===== src/rtl/chunked_serial_adder.sv =====
// Multi-cycle add/subtract unit: CHUNK bits per clock through a registered carry, with
// start/busy/done handshake and unsigned carry / signed overflow flags.
module chunked_serial_adder #(
  parameter int unsigned WIDTH = 16,
  parameter int unsigned CHUNK = 4
) (
  input  logic             clk,
  input  logic             rst_n,
  input  logic             start,
  input  logic             sub,
  input  logic [WIDTH-1:0] x,
  input  logic [WIDTH-1:0] y,
  input  logic             cin,
  output logic             busy,
  output logic             done,
  output logic [WIDTH-1:0] sum,
  output logic             cout,
  output logic             ovf
);

  localparam int unsigned N    = WIDTH / CHUNK;
  localparam int unsigned IdxW = (N > 1) ? $clog2(N) : 1;
  localparam logic [IdxW-1:0] LastIdx = IdxW'(N - 1);

  localparam logic [0:0] StIdle = 1'b0;
  localparam logic [0:0] StRun  = 1'b1;

  logic [0:0]       state;
  logic [IdxW-1:0]  idx;
  logic [WIDTH-1:0] opa;
  logic [WIDTH-1:0] opb;
  logic             carry;
  logic [WIDTH-1:0] work;

  logic [CHUNK-1:0] chunk_a;
  logic [CHUNK-1:0] chunk_b;
  logic [CHUNK-1:0] chunk_r;
  logic             chunk_c;
  logic             msb_cin;
  logic [WIDTH-1:0] work_nxt;

  // Operands shift right each cycle so the live chunk always sits in the low bits;
  // results enter the working register from the top.
  always_comb begin
    chunk_a              = opa[CHUNK-1:0];
    chunk_b              = opb[CHUNK-1:0];
    {chunk_c, chunk_r}   = {1'b0, chunk_a} + {1'b0, chunk_b} + (CHUNK+1)'(carry);
    work_nxt             = WIDTH'({chunk_r, work} >> CHUNK);
    // Carry into the MSB recovered from the MSB's own sum bit.
    msb_cin              = chunk_a[CHUNK-1] ^ chunk_b[CHUNK-1] ^ chunk_r[CHUNK-1];
  end

  assign busy = (state == StRun);

  always_ff @(posedge clk or negedge rst_n) begin
    if (!rst_n) begin
      state <= StIdle;
      idx   <= '0;
      opa   <= '0;
      opb   <= '0;
      carry <= 1'b0;
      work  <= '0;
      sum   <= '0;
      cout  <= 1'b0;
      ovf   <= 1'b0;
      done  <= 1'b0;
    end else begin
      done <= 1'b0;
      case (state)
        StIdle: begin
          if (start) begin
            opa   <= x;
            opb   <= y ^ {WIDTH{sub}};
            carry <= cin ^ sub;
            idx   <= '0;
            state <= StRun;
          end
        end
        StRun: begin
          opa   <= opa >> CHUNK;
          opb   <= opb >> CHUNK;
          carry <= chunk_c;
          work  <= work_nxt;
          idx   <= idx + 1'b1;
          if (idx == LastIdx) begin
            sum   <= work_nxt;
            cout  <= chunk_c;
            ovf   <= msb_cin ^ chunk_c;
            done  <= 1'b1;
            state <= StIdle;
          end
        end
        default: state <= StIdle;
      endcase
    end
  end

endmodule


===== config.mk =====
export PLATFORM = ihp-sg13g2
export DESIGN_NAME = chunked_serial_adder
export DESIGN_NICKNAME = d
export VERILOG_FILES = /design/src/rtl/chunked_serial_adder.sv
export SDC_FILE = /design/constraint.sdc
export NUM_CORES = 1
export LEC_CHECK = 0
export BUFFER_PORTS_ARGS = -buffer_cell sg13g2_buf_2
export CAP_MARGIN = 20
export CORE_ASPECT_RATIO = 1.75
export CORE_MARGIN = 20
export CORE_UTILIZATION = 55
export CTS_CLUSTER_DIAMETER = 80
export DETAILED_ROUTE_END_ITERATION = 8
export GPL_ROUTABILITY_DRIVEN = 0
export PLACE_DENSITY = 0.91
export REMOVE_ABC_BUFFERS = 1
export SETUP_SLACK_MARGIN = 0.5
export SKIP_CTS_REPAIR_TIMING = 1
export SYNTH_ARGS = -nofsm -noshare
export SYNTH_HDL_FRONTEND = slang
export SYNTH_SLANG_ARGS = --single-unit

===== constraint.sdc =====
create_clock -name clk -period 1.2 [get_ports clk]
set_input_delay 0.12 -clock clk [delete_from_list [all_inputs] [get_ports clk]]
set_output_delay 0.12 -clock clk [all_outputs]
set_load 0.1 [all_outputs]

==> results.toml, run 1 <==
[synthesis]
synth.avg_cell_area_sq_um = 18.77
yosysTopAreaCell = "dfrbpq_1"
synth_area_leaders = "dfrbpq_1 56%, mux2_1 8.1%, o21ai_1 7.3%, nand2_1 6.0%, xnor2_1 6.0%"
ys_warn_count = 1
ys_seq_area_frac = 0.5623
netlist_area_sq_um = 5837
yosysUniqueCellTypes = 26
yosys.area.top_type_share = 0.5623
synthCells = 311
synth.ff_latch_count = 67

[cells_and_area]
drive_above_1_share = 0.3470
final_common_cell = "o21ai_1"
final_cell_mix = "47 x o21ai_1, 46 x buf_1, 41 x buf_2, 40 x dfrbpq_1"
synthToLayoutAreaGrowth_pct = 51.35
final_nets = 490
n_antenna_cell = 0
final_util = 0.8641

[sta]
hold_slack_ns = -0.003215
rsz0062_at_grt = "yes"
max_freq_ghz = 0.9944
fin_skew_ns = 0.005792
drv_fanout = 1
setup_ws_ns = 0.1944
report.final.slew_viol_count = 0
hold_viol = 1
slew-limit-headroom = 0.9009
period_share = 0.8380
setup_viol = 0
layout_min_cycle_time_ns = 1.006
worst_pin_slew_ns = 0.2486

[global_route]
grt_pass1_vias = 2431
overflow = 0
metal2_usage = 0.1997
grt.busiest_layer = "Metal2"
metal3_usage = 0.09524
grt_util_all_layers = 0.07129
grt_max_degree = 17
metal4_usage = 0.004585
antenna_found_initial = 0
grt_pass1_wl_mm = 16.13

[clock_network]
cts_tree = "built"
max-clock-path-buffers = 2
cts-buffers-inserted = 17
clock_sinks = 67
clkTransAtPathRegs_ns = 0.03
htree_num_levels = 4
insertion_delay_ns = 0.34
clockRootBuffer = "buf_4"

[run]
max-cap-violations = 0

[power]
swShare = 0.3046
comb_power_share = 0.438
leakagePower_uw = 0.1984
p_int_uw = 8315
power.share.clock = 0.144
max-vdd-ir-drop_uv = 9692
seq_power_share = 0.418
power_switching_uw = 3642
power_density_nw_per_um2 = 1353

[setup_path]
cp.required_ns = 1.40
slowest_stage = "dfrbpq_2"
arrival_ns = 1.21
crit_path_cell_trace = "a21oi_1, or3_1, and2_2, o21ai_1, nand3_1"
path_class = "flop to flop"
critPathMaxFanout = 6
max_stage_delay_ns = 0.22
cp-end-kind = "flop"
worstSetupStartpointType = "flop"

[die]
num_io_pins = 57
num_tap_cells = 0
num_rows = 35
fp.dieW_um = 117.9
core_sq_um = 10220
die_h_um = 176.3
initial_utilization = 0.5709
die_area_sq_um = 20780

[route]
ant_nets = 0
drc = 0
drt_first_iter_violations = 191
wl_metal3_mm = 4.888
vias = 2888
metal4_wirelength_um = 771
wl_metal2_mm = 8.316
routedWlPerCell_um = 30.12
firstDrtPassIters = 4
wl_mm = 13.98
viasPerCell = 6.224

[worst_hold_path]
hold_class = "input port to flop"

[placement]
dp_slack_ns = 0.1798
port-buffer-count = 56
dp_hpwl_mm = 7.802

[outcome]
violations = "hold timing, fanout limit"
status = "complete, but fails checks"
final cells by class:
class	instances	area (sq um)
inverters	3	29.03
clock buffers	17	391.9
repair buffers	144	2636
flip-flops and latches	67	3331
fillers	299	1390
clock inverters	13	70.76
multi-input cells	220	2375
logic make-up after synthesis:
kind of cell,share of synthesized area
AO/OA/AOI/OAI,0.1144
XOR/XNOR,0.06217
buffers and inverters,0.04538
flip-flops,0.5623
multiplexers,0.08082
AND/OR/NAND/NOR,0.1349
per-layer routing:
layer   share of wire  vias to the layer above
Metal5              0                        -
Metal4          0.055                        0
Metal3           0.35                      108
Metal2           0.60                     1370
Metal1              -                     1410
flip-flops by register name, summed over array words and instances, names as in the netlist:
signal,flops
sum,16
opa,16
ovf,1
work,12
carry,1
busy,1
idx,2
cout,1
opb,16
done,1
final timing paths:
| check | slack [ns] | cells past startpoint | endpoint | startpoint |
|---|---|---|---|---|
| worst max register to register | 0.19 | 5 | ovf | opb[0] |
| min in group asynchronous | 0.03 | 1 | opa[15] | rst_n |
| worst min register to register | 0.29 | 2 | opa[7] | opa[11] |
| max in group asynchronous | 0.71 | 3 | opa[12] | rst_n |
| worst max-delay path | 0.19 | 5 | ovf | opb[0] |
| worst min-delay path | -0.003 | 3 | opa[5] | x[5] |
metrics by stage:
stage               setup TNS [ns]  total power, uW  cell area (sq um)  cells
global placement                 0             7572               6450    391
detailed placement               0             7696               6450    391
finish                           0            11960               8834    464
global route                     0            12350               8834    464
floorplan                   -48.41             6976               5601    290
CTS                       -0.07477             9403               6913    421
critical path: cells and delay by family, from the launching register on:
kind	cells	cell delay, ns
AND/OR/NAND/NOR	3	0.45
flip-flops	1	0.22
AO/OA/AOI/OAI	2	0.20
synthesized netlist by cell type (all sizes together):
master,number
a21o,1
o21ai,47
nand2b,8
xor2,1
dfrbpq,67
nand2,49
or3,1
nand3,6
buf,21
a22oi,2
nor2b,13
mux2,26
inv,3
a21oi,22
nand4,4
and2,1
nor2,13
and3,1
nor3,1
xnor2,24
power by group through the flow:
| stage | sequential (uW) | combinational (uW) | clock, uW |
|---|---|---|---|
| floorplan | 5730 | 1240 | 0 |
| global placement | 4720 | 2850 | 0 |
| detailed placement | 4760 | 2940 | 0 |
| CTS | 4740 | 2980 | 1680 |
| global route | 5070 | 5450 | 1830 |
| finish | 5000 | 5240 | 1720 |
Power figures use the tool's default switching activity.
==> run 2, diff against run 1 <==
Settings changed: ABC_AREA set to 1, PLACE_DENSITY 0.91 to 0.92.
Clock period 1.2 ns to 0.96 ns, I/O delays scaled along.
==> run 2 against run 1 <==
Final cell count rose by 0.43%. Via count increased by 4.5%. Worst hold slack lost 0.025 ns. Clock power up 27%. Setup slack got worse by 0.32 ns. Largest power group is now registers. Critical path depth up 4. Synthesized area decreased by 7.2%. Sequential share of layout area up 1.1 points. Die area shrank 5.2%. The run ends with hold timing, fanout limit, setup timing unresolved. Sequential cell count stayed put. Largest cell class unchanged.
==> results.toml, run 2 <==
[run]
max-cap-violations = 0

[sta]
slew-limit-headroom = 0.9029
report.final.slew_viol_count = 0
worst_pin_slew_ns = 0.2436
rsz0062_at_grt = "yes"
period_share = 1.128
max_freq_ghz = 0.9234
drv_fanout = 1
hold_slack_ns = -0.02867
fin_skew_ns = 0.007908
hold_viol = 10
layout_min_cycle_time_ns = 1.083
finalSetupTns_ns = -0.5966
setup_viol = 7
setup_ws_ns = -0.1230

[placement]
post_dp_cell_area_sq_um = 6087
port-buffer-count = 56
dp.cells = 383
dp_hpwl_mm = 7.461

[clock_network]
cts-buffers-inserted = 17
max-clock-path-buffers = 2
cts_tree = "built"
clkTransAtPathRegs_ns = 0.04
htree_num_levels = 4
insertion_delay_ns = 0.34
clock_sinks = 67
clockRootBuffer = "buf_4"

[setup_path]
cp-end-kind = "flop"
max_stage_delay_ns = 0.24
crit_path_cell_trace = "xor2_1, nand2_1, nand2_2, nand2_2, nand2_2, nand2_2, nand2_2, nand2_2, nand2_1"
cp.required_ns = 1.17
path_class = "flop to flop"
worstSetupStartpointType = "flop"
critPathMaxFanout = 3
cp_common_cell = "nand2_2"
arrival_ns = 1.30
slowest_stage = "dfrbpq_1"

[route]
wl_metal2_mm = 8.471
firstDrtPassIters = 4
ant_nets = 0
drc = 0
viasPerCell = 6.476
drt_first_iter_violations = 353
wl_metal3_mm = 4.903
vias = 3018
routedWlPerCell_um = 32.29
wl_mm = 15.05
metal4_wirelength_mm = 1.669

[synthesis]
synth_area_leaders = "dfrbpq_1 61%, nand2_1 11%, o21ai_1 6.5%, xnor2_1 5.1%, nand3_1 2.7%"
synthCells = 306
yosysUniqueCellTypes = 18
synth.most_common_cell = "nand2_1"
yosys-top-cells-count = "81 x nand2_1, 67 x dfrbpq_1, 39 x o21ai_1, 20 x inv_1, 19 x xnor2_1"
yosysTopAreaCell = "dfrbpq_1"
synthXorXnorAreaFrac = 0.05895
ys_seq_area_frac = 0.6059
synth_comb_area_leader = "simple AND/OR/NAND/NOR gates"
ys_warn_count = 1
muxShareOfSynthArea = 0.01340
synth.ff_latch_count = 67
netlist_area_sq_um = 5418
yosys.area.top_type_share = 0.6059
synth-compound-area-share = 0.1047
synthFlopType = "dfrbpq_1"
synth-simple-area-share = 0.1651
synth.avg_cell_area_sq_um = 17.71

[die]
die_h_um = 171.3
num_rows = 34
num_tap_cells = 0
initial_utilization = 0.5666
num_io_pins = 57
core_sq_um = 9562
fp.dieW_um = 115.0
die_area_sq_um = 19700

[cells_and_area]
synthToLayoutAreaGrowth_pct = 58.04
final_nets = 492
drive_above_1_share = 0.3906
fin_cells = 466
final_common_cell = "nand2_1"
top_regs = "opa (16), opb (16), sum (16)"
n_antenna_cell = 0
final_cell_mix = "55 x nand2_1, 47 x buf_2, 44 x dfrbpq_1, 40 x buf_8, 39 x o21ai_1"
fin_area_sq_um = 8562

[power]
power.share.clock = 0.152
power_density_nw_per_um2 = 1677
max-vdd-ir-drop_uv = 12400
p_int_uw = 9711
seq_power_share = 0.424
swShare = 0.3238
power_switching_uw = 4649
comb_power_share = 0.424
leakagePower_uw = 0.1805

[worst_hold_path]
hold_class = "input port to flop"

[global_route]
grt_util_all_layers = 0.07415
grt_pass1_wl_mm = 15.45
antenna_found_initial = 0
overflow = 0
grt_max_degree = 17
grt_pass1_vias = 2418

[outcome]
status = "complete, but fails checks"
violations = "hold timing, fanout limit, setup timing"
[run 2: cell types whose count changed in the layout (fill, tap and decap cells not counted), moves of 10 or more]
| cell | previous run | this run |
|---|---|---|
| mux2_1 | 26 | 4 |
| buf_1 | 46 | 34 |
| nand2_1 | 34 | 55 |
| nor2b_1 | 13 | 1 |
| nand2_2 | 15 | 32 |
| a22oi_1 | 2 | 13 |
| inv_1 | 15 | 29 |
| a21oi_1 | 18 | 6 |
| nand3_1 | 6 | 16 |
[run 2: path summary, 6_finish.rpt]
check	from	end	slack [ns]	cells past startpoint
max in group asynchronous	rst_n	done	0.58	3
max reg2reg	opb[1]	carry	-0.12	9
min reg2reg	opa[15]	opa[15]	0.30	2
max	opb[1]	carry	-0.12	9
min	y[9]	opb[9]	-0.03	3
min in group asynchronous	rst_n	opa[1]	0.03	1
[run 2: through the flow]
| stage | worst slack (ns) | power, uW | util |
|---|---|---|---|
| after floorplan | -1.527 | 8128 | - |
| after global placement | 0.08402 | 8955 | 0.6366 |
| after detailed placement | 0.02067 | 9108 | 0.6366 |
| after CTS | -0.1314 | 11210 | 0.6850 |
| final | -0.1230 | 14360 | 0.8954 |
| after global routing | -0.2016 | 14820 | 0.8954 |
[run 2: power groups by stage]
stage          Sequential [uW]  Clock [uW]  Combinational [uW]
3_5_place_dp              5780           0                3330
4_1_cts                   5750        2110                3360
2_1_floorplan             7000           0                1120
5_1_grt                   6170        2310                6340
6_report                  6090        2190                6080
3_3_place_gp              5730           0                3220
[run 2: critical path: cells and delay by family (launching register included)]
kind | cells | cell delay [ns]
flip-flops | 1 | 0.24
XOR/XNOR | 1 | 0.16
AND/OR/NAND/NOR | 8 | 0.55
[run 2: routing by layer]
layer   vias to the layer above  global-route usage
Metal1                     1364                   -
Metal2                     1451              0.2076
Metal3                      201             0.09979
Metal4                        2           0.0009681
Metal5                        -                   0
[run 2: cells by family after synthesis]
family                 after synthesis
buffers and inverters               38
XOR/XNOR                            22
multiplexers                         4
AO/OA/AOI/OAI                       60
AND/OR/NAND/NOR                    115
flip-flops                          67
[run 2: area by class of cell]
type / count / area, sq um
fillers: 225 / 999.7
multi-input cells: 201 / 1974
inverters: 20 / 137.9
clock inverters: 13 / 70.76
repair buffers: 148 / 2664
clock buffers: 17 / 391.9
flip-flops and latches: 67 / 3324
==> run 3, diff against run 2 <==
Settings changed: CORE_MARGIN 20 to unset.
==> run 3 against run 2 <==
Sequential share of layout area increased by 0.49 points. Final cell count is 1.9% higher. Clock skew rose by 0.0028 ns. Via count down 3.0%. Largest power group unchanged. Setup slack better by 0.035 ns. Total power decreased by 1.3%. Non-clock buffer count grew 9. Critical endpoint is now cout. Global-route usage rose by 0.36 points. Die area is 7.1% lower. The flow still finishes with violations (hold timing, fanout limit, setup timing). Sequential cell count unchanged.
==> results.toml, run 3 (synthesis results as in run 2) <==
[outcome]
status = "complete, but fails checks"
violations = "hold timing, fanout limit, setup timing"

[placement]
dp_hpwl_mm = 7.205
dp_slack_ns = 0.01188
port-buffer-count = 56
post_dp_cell_area_sq_um = 6093
dp.cells = 384

[global_route]
grt_max_degree = 17
overflow = 0
grt_pass1_vias = 2425
grt_util_all_layers = 0.07778
antenna_found_initial = 0
grt_pass1_wl_mm = 15.41

[cells_and_area]
final_cell_mix = "61 x nand2_1, 50 x buf_2, 47 x buf_8, 42 x dfrbpq_1, 39 x o21ai_1"
final_common_cell = "nand2_1"
final_nets = 501
top_regs = "opa (16), opb (16), sum (16)"
n_antenna_cell = 0
drive_above_1_share = 0.3916
fin_area_sq_um = 8464
fin_cells = 475
synthToLayoutAreaGrowth_pct = 56.23
final_util = 0.8852

[sta]
max_freq_ghz = 0.9545
layout_min_cycle_time_ns = 1.048
report.final.slew_viol_count = 0
fin_skew_ns = 0.01075
worst_pin_slew_ns = 0.2462
period_share = 1.091
drv_fanout = 1
hold_slack_ns = -0.03271
rsz0062_at_grt = "yes"
slew-limit-headroom = 0.9018
hold_viol = 13
setup_viol = 10
setup_ws_ns = -0.08766

[worst_hold_path]
min_path_cells = 3
worstHoldEndpoint = "opb[6]"
hold_class = "input port to flop"
min-delay-start = "y[6]"

[die]
num_io_pins = 57
core_sq_um = 9562
die_area_sq_um = 18300
initial_utilization = 0.5666
num_rows = 34
num_tap_cells = 0
fp.dieW_um = 110.0
die_h_um = 166.3

[route]
vias = 2926
wl_mm = 13.94
routedWlPerCell_um = 29.34
firstDrtPassIters = 4
drt_first_iter_violations = 202
drc = 0
ant_nets = 0
viasPerCell = 6.160

[clock_network]
htree_num_levels = 4
cts_tree = "built"
clock_sinks = 67
max-clock-path-buffers = 2
insertion_delay_ns = 0.34
clockRootBuffer = "buf_4"
cts-buffers-inserted = 17
clkTransAtPathRegs_ns = 0.04

[run]
max-cap-violations = 0

[setup_path]
worstReg2RegEnd = "cout"
critPathMaxFanout = 3
cp.required_ns = 1.18
reg2reg_from = "opa[0]"
path_class = "flop to flop"
cp-end-kind = "flop"
reg2reg_slack_ns = -0.09
worstSetupStartpointType = "flop"
rr_worst_depth = 10
arrival_ns = 1.27

[power]
max-vdd-ir-drop_uv = 11190
power_density_nw_per_um2 = 1674
leakagePower_uw = 0.1803
run 3: area by class of cell:
class | count | area (sq um)
timing repair buffer | 157 | 2576
clock inverter | 13 | 70.76
multi-input combinational | 201 | 1976
inverter | 20 | 121.6
clock buffer | 17 | 391.9
sequential | 67 | 3328
fill | 237 | 1098
run 3: per-stage QoR:
stage	total power (uW)	TNS [ns]	hold slack, ns
after global placement	8970	0	0.2726
after floorplan	8128	-58.39	0.1930
after detailed placement	9114	0	0.2800
after CTS	11230	-0.1476	-0.07005
final	14170	-0.5010	-0.03271
after global routing	14650	-1.247	-0.07216
run 3: worst max-delay path, stage by stage (launching register included):
cell      delay (ns)
dfrbpq_2        0.20
nor2_2          0.05
o21ai_1         0.14
nand2_1         0.12
nand2_2         0.06
nand2_2         0.08
nand2_2         0.06
nand2_2         0.06
nand2_2         0.05
nand2_1         0.07
nand2_1         0.04
run 3: routing by layer:
| metal | track usage | routed length (um) | part of all wire |
|---|---|---|---|
| Metal5 | 0 | 1 | 0.000072 |
| Metal3 | 0.1064 | 4743 | 0.34 |
| Metal4 | 0.0007758 | 1168 | 0.084 |
| Metal2 | 0.2180 | 8025 | 0.58 |
run 3: worst max-delay path by stage:
stage / to / slack, ns / startpoint / cells after the start
6_report: cout / -0.09 / opa[0] / 10
5_1_grt: work[14] / -0.18 / opa[0] / 7
4_1_cts: busy / -0.15 / busy / 2
3_5_place_dp: work[15] / 0.01 / opb[0] / 10
3_3_place_gp: opa[3] / 0.07 / busy / 6
2_1_floorplan: ovf / -1.53 / busy / 4
run 3: power breakdown:
group | internal [uW] | total, uW | switching, uW
Combinational | 2900 | 5950 | 3050
Sequential | 5420 | 6050 | 629
Clock | 1300 | 2170 | 870
Total | 9620 | 14200 | 4550
